**src/rtl/mem_bus_arbiter_pkg.sv**
```systemverilog
// mem_bus_arbiter_pkg
//   Shared types for the memory bus arbiter: arbiter FSM states, access size
//   encoding (shared with the data request port) and the registered bus
//   request record that drives the creq_* outputs.
package mem_bus_arbiter_pkg;

  localparam int ARB_ADDR_W = 64;
  localparam int ARB_DATA_W = 64;
  localparam int ARB_STRB_W = ARB_DATA_W / 8;

  typedef enum logic [1:0] {
    IDLE   = 2'd0,
    BUSY_I = 2'd1,
    BUSY_D = 2'd2
  } arb_state_t;

  typedef enum logic [2:0] {
    MSIZE1 = 3'd0,
    MSIZE2 = 3'd1,
    MSIZE4 = 3'd2,
    MSIZE8 = 3'd3
  } msize_t;

  typedef struct packed {
    logic                  valid;
    logic                  is_write;
    msize_t                size;
    logic [ARB_ADDR_W-1:0] addr;
    logic [ARB_STRB_W-1:0] strobe;
    logic [ARB_DATA_W-1:0] data;
  } creq_t;

endpackage

```
**src/rtl/arb_starve_counter.sv**
```systemverilog
// arb_starve_counter
//   Saturating count of consecutive data grants taken while fetch was waiting.
//   Ports:
//     clk, reset : clock, synchronous active-high reset
//     inc        : count one more data grant (holds at MAX)
//     clr        : restart from zero (wins over inc)
//     full       : count has reached MAX, fetch must win the next tie
//     cnt        : current count
//   MAX must be at least 1.
module arb_starve_counter #(
  parameter  int MAX   = 4,
  localparam int CNT_W = $clog2(MAX + 1)
) (
  input  logic             clk,
  input  logic             reset,
  input  logic             inc,
  input  logic             clr,
  output logic             full,
  output logic [CNT_W-1:0] cnt
);

  logic [CNT_W-1:0] cnt_q, cnt_d;

  assign full = (cnt_q == CNT_W'(MAX));
  assign cnt  = cnt_q;

  always_comb begin
    cnt_d = cnt_q;
    if (clr)                cnt_d = '0;
    else if (inc && !full)  cnt_d = cnt_q + CNT_W'(1);
  end

  always_ff @(posedge clk) begin
    if (reset) cnt_q <= '0;
    else       cnt_q <= cnt_d;
  end

endmodule

```
**src/rtl/mem_bus_arbiter.sv**
```systemverilog
// mem_bus_arbiter
//   Shares the single cached memory bus between the fetch port (ireq) and the
//   data port (dreq), one single-beat transaction at a time, and produces the
//   Iwait/Dwait stall levels for the pipeline registers.
//   Ports:
//     clk, reset       : clock, synchronous active-high reset
//     ireq_*           : fetch request, held until iresp_ok
//     dreq_*           : data request (load/store), held until dresp_ok
//     creq_*           : registered bus request towards cbus
//     cresp_*          : bus response beat
//     iresp_*, dresp_* : completion pulse + data back to each requester
//     Iwait, Dwait     : requester has a request outstanding this cycle
//   ADDR_W/DATA_W must agree with the widths baked into creq_t.
module mem_bus_arbiter
  import mem_bus_arbiter_pkg::*;
#(
  parameter int ADDR_W     = ARB_ADDR_W,
  parameter int DATA_W     = ARB_DATA_W,
  parameter int STARVE_MAX = 4
) (
  input  logic                clk,
  input  logic                reset,
  input  logic                ireq_valid,
  input  logic [ADDR_W-1:0]   ireq_addr,
  input  logic                dreq_valid,
  input  logic                dreq_is_write,
  input  logic [2:0]          dreq_size,
  input  logic [ADDR_W-1:0]   dreq_addr,
  input  logic [DATA_W/8-1:0] dreq_strobe,
  input  logic [DATA_W-1:0]   dreq_data,
  output logic                creq_valid,
  output logic                creq_is_write,
  output logic [2:0]          creq_size,
  output logic [ADDR_W-1:0]   creq_addr,
  output logic [DATA_W/8-1:0] creq_strobe,
  output logic [DATA_W-1:0]   creq_data,
  input  logic                cresp_ready,
  input  logic                cresp_last,
  input  logic [DATA_W-1:0]   cresp_data,
  output logic                iresp_ok,
  output logic [DATA_W-1:0]   iresp_data,
  output logic                dresp_ok,
  output logic [DATA_W-1:0]   dresp_data,
  output logic                Iwait,
  output logic                Dwait
);

  localparam int CNT_W = $clog2(STARVE_MAX + 1);

  arb_state_t       state_q, state_d;
  creq_t            creq_q, creq_d;
  logic             grant_i, grant_d;
  logic             done;
  logic             starve_full;
  logic [CNT_W-1:0] starve_cnt;

  // A response beat only completes a transaction while one is in flight;
  // a reset in the same cycle swallows the completion.
  assign done = (state_q != IDLE) && cresp_ready && cresp_last && !reset;

  always_comb begin
    state_d = state_q;
    creq_d  = creq_q;
    grant_i = 1'b0;
    grant_d = 1'b0;
    case (state_q)
      IDLE: begin
        // Data wins ties unless fetch has been passed over STARVE_MAX times.
        if (dreq_valid && !(ireq_valid && starve_full)) grant_d = 1'b1;
        else if (ireq_valid)                            grant_i = 1'b1;

        if (grant_d) begin
          state_d         = BUSY_D;
          creq_d.valid    = 1'b1;
          creq_d.is_write = dreq_is_write;
          creq_d.size     = msize_t'(dreq_size);
          creq_d.addr     = dreq_addr;
          creq_d.strobe   = dreq_is_write ? dreq_strobe : '0;
          creq_d.data     = dreq_data;
        end else if (grant_i) begin
          state_d         = BUSY_I;
          creq_d.valid    = 1'b1;
          creq_d.is_write = 1'b0;
          creq_d.size     = MSIZE8;
          creq_d.addr     = ireq_addr;
          creq_d.strobe   = '0;
          creq_d.data     = '0;
        end
      end
      BUSY_I, BUSY_D: begin
        // Always drop back to IDLE so the next grant is decided afresh.
        if (done) begin
          state_d = IDLE;
          creq_d  = '0;
        end
      end
      default: state_d = IDLE;
    endcase
  end

  always_ff @(posedge clk) begin
    if (reset) begin
      state_q <= IDLE;
      creq_q  <= '0;
    end else begin
      state_q <= state_d;
      creq_q  <= creq_d;
    end
  end

  arb_starve_counter #(.MAX(STARVE_MAX)) u_starve (
    .clk   (clk),
    .reset (reset),
    .inc   (grant_d && ireq_valid),
    .clr   (grant_i || (grant_d && !ireq_valid)),
    .full  (starve_full),
    .cnt   (starve_cnt)
  );

  assign creq_valid    = creq_q.valid;
  assign creq_is_write = creq_q.is_write;
  assign creq_size     = creq_q.size;
  assign creq_addr     = creq_q.addr;
  assign creq_strobe   = creq_q.strobe;
  assign creq_data     = creq_q.data;

  assign iresp_ok   = done && (state_q == BUSY_I);
  assign dresp_ok   = done && (state_q == BUSY_D);
  assign iresp_data = cresp_data;
  assign dresp_data = cresp_data;

  assign Iwait = ireq_valid && !iresp_ok;
  assign Dwait = dreq_valid && !dresp_ok;

endmodule

```
**config.mk**
```make
export PLATFORM = asap7
export DESIGN_NAME = mem_bus_arbiter
export DESIGN_NICKNAME = d
export VERILOG_FILES = /design/src/rtl/mem_bus_arbiter_pkg.sv /design/src/rtl/arb_starve_counter.sv /design/src/rtl/mem_bus_arbiter.sv
export SDC_FILE = /design/constraint.sdc
export NUM_CORES = 1
export LEC_CHECK = 0
export ABC_AREA = 0
export BUFFER_PORTS_ARGS = -buffer_cell BUFx2_ASAP7_75t_R
export CAP_MARGIN = 20
export CORE_AREA = 1 1 18 18.2
export CORNER = TC
export CTS_CLUSTER_DIAMETER = 8
export DETAILED_ROUTE_END_ITERATION = 10
export DIE_AREA = 0 0 19 19.2
export PLACE_DENSITY = 0.79
export RECOVER_POWER = 100
export SLEW_MARGIN = 20
export SYNTH_ARGS = -nofsm -noshare
export SYNTH_HDL_FRONTEND = slang
export SYNTH_SLANG_ARGS = --single-unit
```
**constraint.sdc**
```tcl
# times in ps, capacitances in fF
create_clock -name clk -period 330 [get_ports clk]
set_input_delay 16.5 -clock clk [delete_from_list [all_inputs] [get_ports clk]]
set_output_delay 16.5 -clock clk [all_outputs]
set_load 2 [all_outputs]
```
### Word-level counts from Yosys, hierarchy flattened

Index checks and enable logic that the tools add are counted.

| cells by class | value |
|---|---|
| add/sub/neg operators | 1 |
| eq/ne operators | 5 |
| mux-type cells | 16 |
| reductions and logical operators | 26 |

Operators by type and width:

| cell | number |
|---|---|
| $mux 141 | 3 |
| $pmux 141 s2 | 1 |
| $logic_and 1x1->1 | 12 |
| $mux 8 | 1 |
| $mux 1 | 7 |
| $logic_not 1->1 | 6 |
| $mux 2 | 3 |
| $pmux 2 s2 | 1 |
| $reduce_bool 2->1 | 2 |
| $reduce_or 2->1 | 2 |
| $add 3x1->3 const B | 1 |
| $eq 3x3->1 const B | 1 |
| $ne 3x3->1 const B | 1 |
| $reduce_and 3->1 | 1 |
| $eq 2x1->1 const B | 1 |
| $eq 2x2->1 const B | 1 |
| $logic_not 2->1 | 1 |
| $ne 2x2->1 const B | 1 |
| $reduce_and 2->1 | 1 |
| $logic_or 1x1->1 | 1 |

| word-level totals | value |
|---|---|
| register bits | 146 |
| input port bits | 274 |
| output and inout port bits | 273 |
| logic and storage cells | 56 |

### Logic depth before layout (Yosys ltp)

Gate-level depths: netlist of the first run.

| logic depth | value |
|---|---|
| word-level depth | 10 |
| depth in mapped cells | 7 |
| mapped depth without buffers | 4 |

### By module

Synthesis of the first run repeated with hierarchy kept, for this count alone.

| unflattened totals | value |
|---|---|
| cell total of the unflattened synthesis | 1090 |
| area total of the unflattened synthesis | 120.372 um^2 |

Modules (own cells, without submodules):

| module | instances | cells each | area an instance (um^2) | seq. area each (um^2) |
|---|---|---|---|---|
| mem_bus_arbiter | 1 | 1072 | 117.938 | 41.699 |
| arb_starve_counter | 1 | 18 | 2.435 | 0.875 |

### Worst setup path before layout of the first run

OpenSTA, ideal clock, no wires.

| timing | value |
|---|---|
| path type | register to register |
| from | reg state_q[1] |
| to | reg creq_q, in the netlist creq_addr[10] |
| setup time | 19.9 ps |
| arrival | 231.8 ps |
| required time | 310.1 ps |
| setup slack | 78.3 ps |
| stages on the path, launching flop included | 8 |
| buffers on the path | 3 |
| period minus slack after synthesis | 251.7 ps |
| path through | DFFHQNx1 > BUFx6f > AND2x2 > AND2x2 > BUFx3 > BUFx3 > AND3x1 > OA31x2 |

| between the ends | value |
|---|---|
| longest elaborated chain between the ends | 6 |
| elaborated cells between the ends (all ways) | 13 |
| classes of those cells | eq/ne (4); mux (1); reduce/logical (8) |

Ends and longest elaborated chain:

| element | RTL line | source |
|---|---|---|
| start: declaration | mem_bus_arbiter.sv:50 | `arb_state_t state_q, state_d;` |
| start signal: assignment | mem_bus_arbiter.sv:106 | `state_q <= state_d;` |
| $reduce_bool 2->1 | mem_bus_arbiter.sv:59 | `assign done = (state_q != IDLE) && cresp_ready && cresp_last && !reset;` |
| $logic_and 1x1->1 (3 in series) | mem_bus_arbiter.sv:59 |  |
| $ne 2x2->1 (no line) | - |  |
| $reduce_and 3->1 (no line) | - |  |
| end signal: assignment | mem_bus_arbiter.sv:107 | `creq_q <= creq_d;` |
| end: declaration | mem_bus_arbiter.sv:51 | `creq_t creq_q, creq_d;` |

Several ways; a longest one is shown, not always the timed one.
A chain may end at the register's enable or synchronous reset.

### Worst setup path in the final report of the first run

| timing | value |
|---|---|
| from | reg state_q[1] |
| to | reg creq_q, in the netlist creq_addr[51] |

The elaborated chain is that of the path after synthesis.

==> flow_summary.yaml, run 1 <==
global_route:
  m4_usage: 0.0540
  grt-busiest-layer: "M2"
  grt_pass1_vias: 10927
  gr-usage-m3: 0.236
  grt_max_degree: 135
  use_m2: 0.248
  gr-usage-all-layers: 0.120
  grt_pass1_wl_um: 5640
  grt.overflow.total: 0
sta:
  maxSlewHeadroom: 0.423
  fin_crit_ps: 334
  slew_violations: 0
  hold-worst-slack_ps: 3.82
  setup_violations: 13
  max_freq_mhz: 2990
  finalHoldViolCount: 0
  worstMarginPinSlew_ps: 185
  finalClockSkew_ps: 4.95
  post-route-period-util: 1.01
  fin_ws_ps: -4.03
synthesis:
  synth_area_leader_cell: "DFFHQNx1"
  syn_inst: 1038
  yosys_warnings: 1
  syn_nets: 1312
  yosys_register_bits: 146
  yosys.area_share.simple: 0.155
  ys_types: 22
  synth-xor-area-share: 0.00127
  synthTopCellsByCount: "BUFx2 (211), AND3x1 (208), INVx1 (150), DFFHQNx1 (146), OA211x2 (136)"
  synth.avg_cell_area_um2: 0.121
  synthesis.area_um2: 126
  synthDominantCellAreaShare: 0.338
  async_flop_share: 0
  synthFlopType: "DFFHQNx1"
  synth_adder_area_share: 0
  synth-compound-area-share: 0.311
  yosysMostFrequentCell: "BUFx2"
  synthTopCellsByArea: "DFFHQNx1 (34%), AND3x1 (14%), OA211x2 (13%), BUFx2 (12%), OA31x2 (11%)"
  synth_comb_area_leader: "compound AO/OA/AOI/OAI gates"
  yosysSeqAreaShare: 0.338
routing:
  m4WireLength_um: 625
  wl_m2_um: 1330
  routed_via_density: 7.19
  wl_per_cell_um: 2.37
  num_vias: 13789
  wl_um: 4550
  final_antenna_net_count: 0
  first_pass_iters: 4
  m3_length_um: 2290
  first_iter_violations: 357
  drc: 0
placed_design:
  place_area_um2: 140
  gp_congestion: 0.563
  numPortBuffers: 354
  pre_cts_ws_ps: 39.8
  dp_hpwl_um: 2230
cells_and_area:
  drive_above_1_share: 0.710
  nNetsFinal: 2052
  final_cell_area_um2: 189
  final_util: 0.655
  synthToLayoutAreaGrowth_pct: 49.9
  antenna_cells: 0
worst_setup_path:
  critPathCaptureType: "flip-flop"
  required_ps: 401
  r2r-start: "state_q[1]"
  crit_fanout: 57
  crit_path_start: "state_q[1]"
  cp-start-kind: "flip-flop"
  cp.arrival_ps: 405
  path_class: "flip-flop to flip-flop"
floorplanning:
  ios: 547
  die-width_um: 19
  die_h_um: 19.2
  start_util: 0.437
  rows: 63
  dieArea_um2: 365
  core_um2: 288
power:
  peakVddDrop_mv: 4.52
  power.internal_w: 0.00119
  p_sw_w: 0.000488
  p_leak_nw: 185
  swShare: 0.292
  combPwrFrac: 0.316
  clkPwrFrac: 0.327
  powerDensity_nw_per_um2: 8860
  power.share.sequential: 0.357
  power_w: 0.00167
cts:
  cts_buffer_depth: 2
  worstSkewPairLatency_ps: 84
  htreeDepth: 4
  clock-root-buffer: "BUFx4"
  cts_tree: "built"
  path_clk_slew_ps: 16
  cts_num_sinks: 146
  cts_made_buffers: 17
hold_path:
  min-delay-start: "dreq_data[15]"
  hold_path.class: "input port to flip-flop"
outcome:
  status: "complete, but fails checks"
  violations: "setup timing"
flow_run:
  drv_cap: 0
## repair_timing
| item | 4_1_cts | 5_1_grt |
|---|---|---|
| hold buffers | 269 | 306 |
| hold endpoints to repair | 144 | 90 |
| endpoints found under the setup margin | 2 | 2 |
| resized for setup | 5 | 0 |
| setup buffers | 3 | 2 |
| pin swaps | 1 | 1 |
| cloned | 1 | 0 |
## critical path: stages (launching register included)
cell	delay [ps]
DFFHQNx2	57
BUFx2	31
AND2x2	26
AND2x2	28
BUFx6f	30
AND3x1	44
BUFx2	20
OA31x2	25
BUFx2	19
## kinds of logic (layout without fill, tap and decap cells)
kind of cell,count (synthesis),after routing
AO/OA/AOI/OAI,285,285
XOR/XNOR,1,1
AND/OR/NAND/NOR,223,223
buffers and inverters,383,1136
flip-flops,146,146
## worst paths after layout
kind / end / slack, ps / cells past startpoint
worst max-delay path: creq_addr[51] / -4 / 8
worst max register to register: creq_addr[51] / -4 / 8
worst min register to register: u_starve.cnt[2] / 93 / 2
worst min-delay path: creq_data[15] / 4 / 5
## cells in the final DEF, fill, tap and decap left out, types with 4 or more instances in the layout
master,instances
INVx3,7
OA211x2,136
BUFx10,19
BUFx6f,6
OA31x2,66
OA21x2,71
AO32x1,8
BUFx24,5
DFFHQNx1,145
AND3x1,208
BUFx3,4
BUFx2,939
INVx1,149
AND2x2,6
## metal layers
metal,share of wire,up-vias
M6,0.0053,2
M3,0.50,1441
M2,0.29,6931
M5,0.061,71
M4,0.14,402
M7,0,-
M1,-,4942
## metrics by stage
step | TNS, ps | std cells
global route | -2.37 | 1917
global placement | 0 | 1304
floorplan | 0 | 1038
detailed placement | 0 | 1304
CTS | 0 | 1609
finish | -25.7 | 1917
## power by group through the flow
| stage | clock network [W] | logic [W] | registers, W |
|---|---|---|---|
| 2_1_floorplan | 0 | 0.000316 | 0.000612 |
| 3_3_place_gp | 0 | 0.000379 | 0.000613 |
| 3_5_place_dp | 0 | 0.000381 | 0.000614 |
| 4_1_cts | 0.000547 | 0.000445 | 0.000597 |
| 5_1_grt | 0.000562 | 0.000544 | 0.000598 |
| 6_report | 0.000547 | 0.000529 | 0.000598 |
## final cells by class
class | instances | area (um2)
clock buffers | 23 | 4.84
clock inverters | 9 | 0.758
fillers | 1041 | 99.6
inverters | 151 | 6.65
multi-input cells | 509 | 58.9
flip-flops and latches | 146 | 42.6
well taps | 126 | 3.67
repair buffers | 953 | 71.4
## registers in the layout, summed over array words and instances (netlist names)
name           flops
creq_is_write      1
creq_strobe        8
state_q            2
u_starve.cnt       3
creq_addr         64
creq_valid         1
creq_size          3
creq_data         64
(Power assumes the default switching activity.)
==> inputs of run 2 (changes only) <==
- CORE_AREA: 1 1 18 18.2 -> 1 1 17.8 18
- DIE_AREA: 0 0 19 19.2 -> 0 0 18.8 19
- GPL_TIMING_DRIVEN: unset -> 0
- SYNTH_HIERARCHICAL: unset -> 1
- SYNTH_MINIMUM_KEEP_SIZE: unset -> 0
==> flow_summary.yaml, run 2 <==
worst_setup_path:
  required_ps: 401
  critPathMaxStageDelay_ps: 64
  crit_fanout: 10
  critPathCaptureType: "flip-flop"
  path_cells: "INVx2, AND3x1, NAND2x1, AND3x1, BUFx3, BUFx3, AND3x1, BUFx2, OA21x2"
  cp.buffers_inverters: 4
  r2r_setup_slack_ps: 11
  cp_slowest_cell: "DFFHQNx1"
  r2r-start: "u_starve/cnt[2]"
  cp.arrival_ps: 390
  crit_top_cell: "AND3x1"
  r2r_end: "creq_data[43]"
  cp-start-kind: "flip-flop"
  cp_top_family: "simple AND/OR/NAND/NOR gates"
  path_class: "flip-flop to flip-flop"
  reg2regPathDepth: 9
synthesis:
  yosys.area_share.simple: 0.273
  yosys_warnings: 33
  async_flop_share: 0
  synthFlopType: "DFFHQNx1"
  synthesis.area_um2: 120
  synth_adder_area_share: 0
  syn_inst: 1090
  synth-xor-area-share: 0.00279
  synth_area_leader_cell: "DFFHQNx1"
  synthDominantCellAreaShare: 0.354
  yosysMostFrequentCell: "BUFx2"
  yosys_register_bits: 146
  synth_comb_area_leader: "simple AND/OR/NAND/NOR gates"
  syn_nets: 1364
  yosysSeqAreaShare: 0.354
  ys_types: 28
  synthTopCellsByArea: "DFFHQNx1 (35%), OA21x2 (11%), BUFx2 (11%), NOR2x1 (9.7%), AND4x1 (5.5%)"
  synth-compound-area-share: 0.178
  synthTopCellsByCount: "BUFx2 (185), INVx1 (147), DFFHQNx1 (146), OA21x2 (135), NOR2x1 (133)"
  synth.avg_cell_area_um2: 0.110
sta:
  slew_violations: 0
  worstMarginPinSlew_ps: 68.1
  tns_ps: 0
  maxSlewHeadroom: 0.787
  fin_crit_ps: 319
  fin_ws_ps: 10.9
  setup_violations: 0
  rsz0062_at_grt: "false"
  max_freq_mhz: 3130
  post-route-period-util: 0.967
  finalHoldViolCount: 0
  finalClockSkew_ps: 5.88
global_route:
  grt_max_degree: 17
  grt.overflow.total: 0
  grt_pass1_wl_um: 6450
  grt_pass1_vias: 12825
  gr-usage-all-layers: 0.140
cts:
  worstSkewPairLatency_ps: 85
  cts_tree: "built"
  cts_num_sinks: 146
  path_clk_slew_ps: 16
  cts_made_buffers: 17
  htreeDepth: 4
  clock-root-buffer: "BUFx4"
  cts_buffer_depth: 2
floorplanning:
  die_h_um: 19
  core_um2: 280
  rows: 62
  ios: 547
  dieArea_um2: 357
  die-width_um: 18.8
  start_util: 0.430
placed_design:
  place_inst: 1696
  dp_hpwl_um: 3060
  numPortBuffers: 482
  pre_cts_ws_ps: 22.2
  gp_congestion: 0.581
  place_area_um2: 159
cells_and_area:
  final_cell_mix: "BUFx2 (991), INVx1 (147), DFFHQNx1 (146), OA21x2 (135), NOR2x1 (134)"
  fin_cells: 2047
  nNetsFinal: 2184
  multi_input_area_um2: 54.5
  antenna_cells: 0
  seqCellArea_um2: 42.6
  drive_above_1_share: 0.628
  n_fill_cell: 1308
  final_cell_area_um2: 188
  layout_commonest_cell: "BUFx2"
  synthToLayoutAreaGrowth_pct: 56.4
hold_path:
  holdPathEnd: "creq_is_write"
  hold_path.class: "input port to flip-flop"
  min_path_cells: 4
  min-delay-start: "dreq_is_write"
routing:
  drc: 0
  wl_um: 4320
  routed_via_density: 6.42
  wl_per_cell_um: 2.11
  num_vias: 13137
  first_iter_violations: 187
  first_pass_iters: 4
  final_antenna_net_count: 0
outcome:
  status: "finished clean"
power:
  p_leak_nw: 177
  powerDensity_nw_per_um2: 9210
  peakVddDrop_mv: 3.45
flow_run:
  drv_cap: 0
[run 2: cell count changes in the layout (fill, tap and decap cells not counted), moves of 3 or more]
cell	before	now
BUFx24	5	2
AND3x1	208	73
NOR2x1	2	134
OA31x2	66	0
OA21x2	71	135
AND4x1	2	65
BUFx4f	1	10
AO21x1	0	68
AND2x2	6	13
OR3x1	0	67
OA211x2	136	4
BUFx3	4	14
BUFx2	939	991
BUFx6f	6	2
[run 2: layer usage]
metal  wire length [um]  vias to the layer above  track usage
M1                    -                     5070            -
M2                 1330                     6393        0.282
M3                 1980                     1332        0.280
M4                  705                      342       0.0711
M5                  300                        0       0.0562
M6                    0                        0            0
M7                    0                        -            0
[run 2: worst min-delay path, delay by kind of cell]
family          cells  cell delay, ps
buf+inv             2              33
compound gates      1              26
simple gates        1              23
[run 2: worst max-delay path by stage]
stage | startpoint | slack, ps | cells after the start | end
after global placement | u_starve/cnt[0] | 21 | 7 | creq_addr[9]
final | u_starve/cnt[2] | 11 | 9 | creq_data[43]
after global routing | u_starve/cnt[2] | 1 | 9 | creq_data[43]
after floorplan | u_starve/cnt[0] | 49 | 8 | u_starve/cnt[2]
after CTS | u_starve/cnt[0] | 6 | 8 | creq_addr[9]
after detailed placement | u_starve/cnt[0] | 22 | 7 | creq_addr[0]
[run 2: kinds of logic (layout without fill, tap and decap cells)]
kind of cell,count (synthesis),count (layout)
compound gates,218,218
xor+xnor,2,2
buf+inv,364,1197
flops,146,146
simple gates,360,360
[run 2: where the power goes]
part           switching [W]  internal, W
sequential         0.0000307     0.000589
clock               0.000237     0.000311
combinational       0.000262     0.000304
[run 2: stage by stage]
step | total power [W] | util | hold slack [ps]
final | 0.00173 | 0.672 | 2.66
after global routing | 0.00178 | 0.672 | -1.63
after CTS | 0.00173 | 0.669 | 0.0718
after detailed placement | 0.00111 | 0.568 | 35.6
after global placement | 0.00111 | 0.568 | 35.3
after floorplan | 0.000959 | - | 11.2
[run 2: repair_timing]
item,CTS,global route
endpoints found under the hold margin,144,16
hold buffers,302,16
setup endpoints to repair,0,31
gates resized for setup,0,1
setup buffers,0,1
[run 2: area by class of cell]
cell class	count	share of cell area
plain buffers	214	0.0867
clock inverters	10	0.00867
repair buffers	801	0.310
inverters	150	0.0353
well taps	124	0.0192
clock buffers	22	0.0246
multi-input cells	580	0.289
flip-flops and latches	146	0.226
==> inputs of run 3 (changes only) <==
- clock period: 330 -> 300 ps (I/O delays scaled with it)
==> flow_summary.yaml, run 3 (synthesis results as in run 2) <==
worst_setup_path:
  critPathMaxStageDelay_ps: 64
  r2r_end: "creq_strobe[0]"
  path_class: "flip-flop to flip-flop"
  cp.arrival_ps: 364
  crit_fanout: 10
  reg2regPathDepth: 8
  path_cells: "INVx2, AND3x1, NAND2x2, AND3x2, BUFx6f, AND3x4, AO32x1, BUFx2"
  critPathCaptureType: "flip-flop"
  r2r_setup_slack_ps: 8
  cp-start-kind: "flip-flop"
  r2r-start: "u_starve/cnt[2]"
  cp_slowest_cell: "DFFHQNx1"
  required_ps: 372
cells_and_area:
  synthToLayoutAreaGrowth_pct: 61.7
  final_util: 0.694
  multi_input_area_um2: 54.8
  final_cell_mix: "BUFx2 (1039), INVx1 (147), DFFHQNx1 (144), OA21x2 (135), NOR2x1 (133)"
  n_fill_cell: 1186
  layout_commonest_cell: "BUFx2"
  antenna_cells: 0
  nNetsFinal: 2243
  seqCellArea_um2: 42.6
  drive_above_1_share: 0.642
hold_path:
  min-delay-start: "dreq_strobe[2]"
  holdPathEnd: "creq_strobe[2]"
  hold_path.class: "input port to flip-flop"
  min_path_cells: 5
placed_design:
  gp_congestion: 0.581
  numPortBuffers: 482
  dp_hpwl_um: 3060
global_route:
  grt_pass1_vias: 13170
  gr-usage-all-layers: 0.147
  grt_pass1_wl_um: 6710
  grt.overflow.total: 0
  grt_max_degree: 17
sta:
  rsz0062_at_grt: "false"
  setup_violations: 0
  maxSlewHeadroom: 0.791
  max_freq_mhz: 3420
  finalHoldViolCount: 0
  fin_crit_ps: 292
  slew_violations: 0
  finalClockSkew_ps: 5.87
  worstMarginPinSlew_ps: 67.0
  post-route-period-util: 0.975
  tns_ps: 0
cts:
  worstSkewPairLatency_ps: 85
  clock-root-buffer: "BUFx4"
  cts_tree: "built"
  path_clk_slew_ps: 18
  cts_made_buffers: 17
  cts_num_sinks: 146
  htreeDepth: 4
  cts_buffer_depth: 2
floorplanning:
  rows: 62
  ios: 547
  dieArea_um2: 357
  start_util: 0.430
  die-width_um: 18.8
  die_h_um: 19
  core_um2: 280
flow_run:
  drv_cap: 0
routing:
  first_pass_iters: 4
  num_vias: 13781
  final_antenna_net_count: 0
  routed_via_density: 6.54
  first_iter_violations: 236
  drc: 0
  wl_per_cell_um: 2.19
  wl_um: 4620
power:
  peakVddDrop_mv: 3.65
  power.share.sequential: 0.354
  p_leak_nw: 183
  swShare: 0.307
  powerDensity_nw_per_um2: 9900
  clkPwrFrac: 0.313
  p_sw_w: 0.000591
  combPwrFrac: 0.333
  power.internal_w: 0.00134
outcome:
  status: "finished clean"
## run 3: cell types whose count changed in the layout (fill, tap and decap cells not counted)
cell      previous run  this run
BUFx2              991      1039
BUFx12f              0         7
BUFx6f               2         6
AND2x2              13        11
AND2x4               0         2
DFFHQNx1           146       144
DFFHQNx2             0         2
AND3x1              73        72
AND3x4               0         1
NAND2x1              4         3
NAND2x2              0         1
NOR2x1             134       133
NOR2x2               0         1
## run 3: area by class of cell
cell class | count | share of cell area
Sequential cell | 146 | 0.219
Clock buffer | 22 | 0.0238
Clock inverter | 10 | 0.00839
Multi-Input combinational cell | 580 | 0.282
Tap cell | 124 | 0.0186
Timing Repair Buffer | 860 | 0.322
Inverter | 150 | 0.0342
Buffer | 214 | 0.0922
## run 3: repair_timing
action,4_1_cts,5_1_grt
setup buffers,1,0
gates resized for setup,2,36
pin swaps,0,1
endpoints found under the hold margin,144,36
hold buffers,340,37
setup endpoints to repair,55,121
## run 3: how the worst max path moves through the flow
stage	from	depth (start not counted)	endpoint	slack (ps)
after floorplan	u_starve/cnt[0]	8	u_starve/cnt[2]	19
after detailed placement	u_starve/cnt[0]	7	creq_addr[0]	-8
after CTS	u_starve/cnt[2]	8	creq_addr[30]	1
after global routing	state_q[1]	7	creq_strobe[0]	0.3
final	u_starve/cnt[2]	8	creq_strobe[0]	8
after global placement	u_starve/cnt[0]	7	creq_addr[9]	-9
## run 3: per-layer routing
layer  global-route usage  up-vias  wire length, um
M1                      -     5189                -
M2                  0.293     6716             1370
M3                  0.296     1516             2170
M4                 0.0723      360              777
M5                 0.0580        0              301
M6                      0        0                0
M7                      0        -                0
## run 3: power groups by stage
stage / registers (W) / clock network [W] / logic (W)
finish: 0.000683 / 0.000602 / 0.000642
global route: 0.000684 / 0.000623 / 0.000664
CTS: 0.000682 / 0.000604 / 0.000606
detailed placement: 0.000701 / 0 / 0.000526
global placement: 0.000700 / 0 / 0.000523
floorplan: 0.000697 / 0 / 0.000358
## run 3: through the flow
stage                     total power [W]  cell area [um2]  hold slack, ps  setup WS, ps  std cells
final                             0.00193              195            2.61          7.64       2106
after floorplan                   0.00105              120            9.71          18.8       1090
after global routing              0.00197              195          -0.297         0.314       2106
after CTS                         0.00189              190          0.0845          1.05       2069
after detailed placement          0.00123              159            34.1         -7.81       1696
after global placement            0.00122              159            33.8         -9.01       1696
## run 3: critical path, delay by kind of cell (launching register included)
| family | cells | cell delay [ps] |
|---|---|---|
| AO/OA/AOI/OAI | 1 | 29 |
| flip-flops | 1 | 64 |
| AND/OR/NAND/NOR | 4 | 126 |
| buffers and inverters | 3 | 57 |
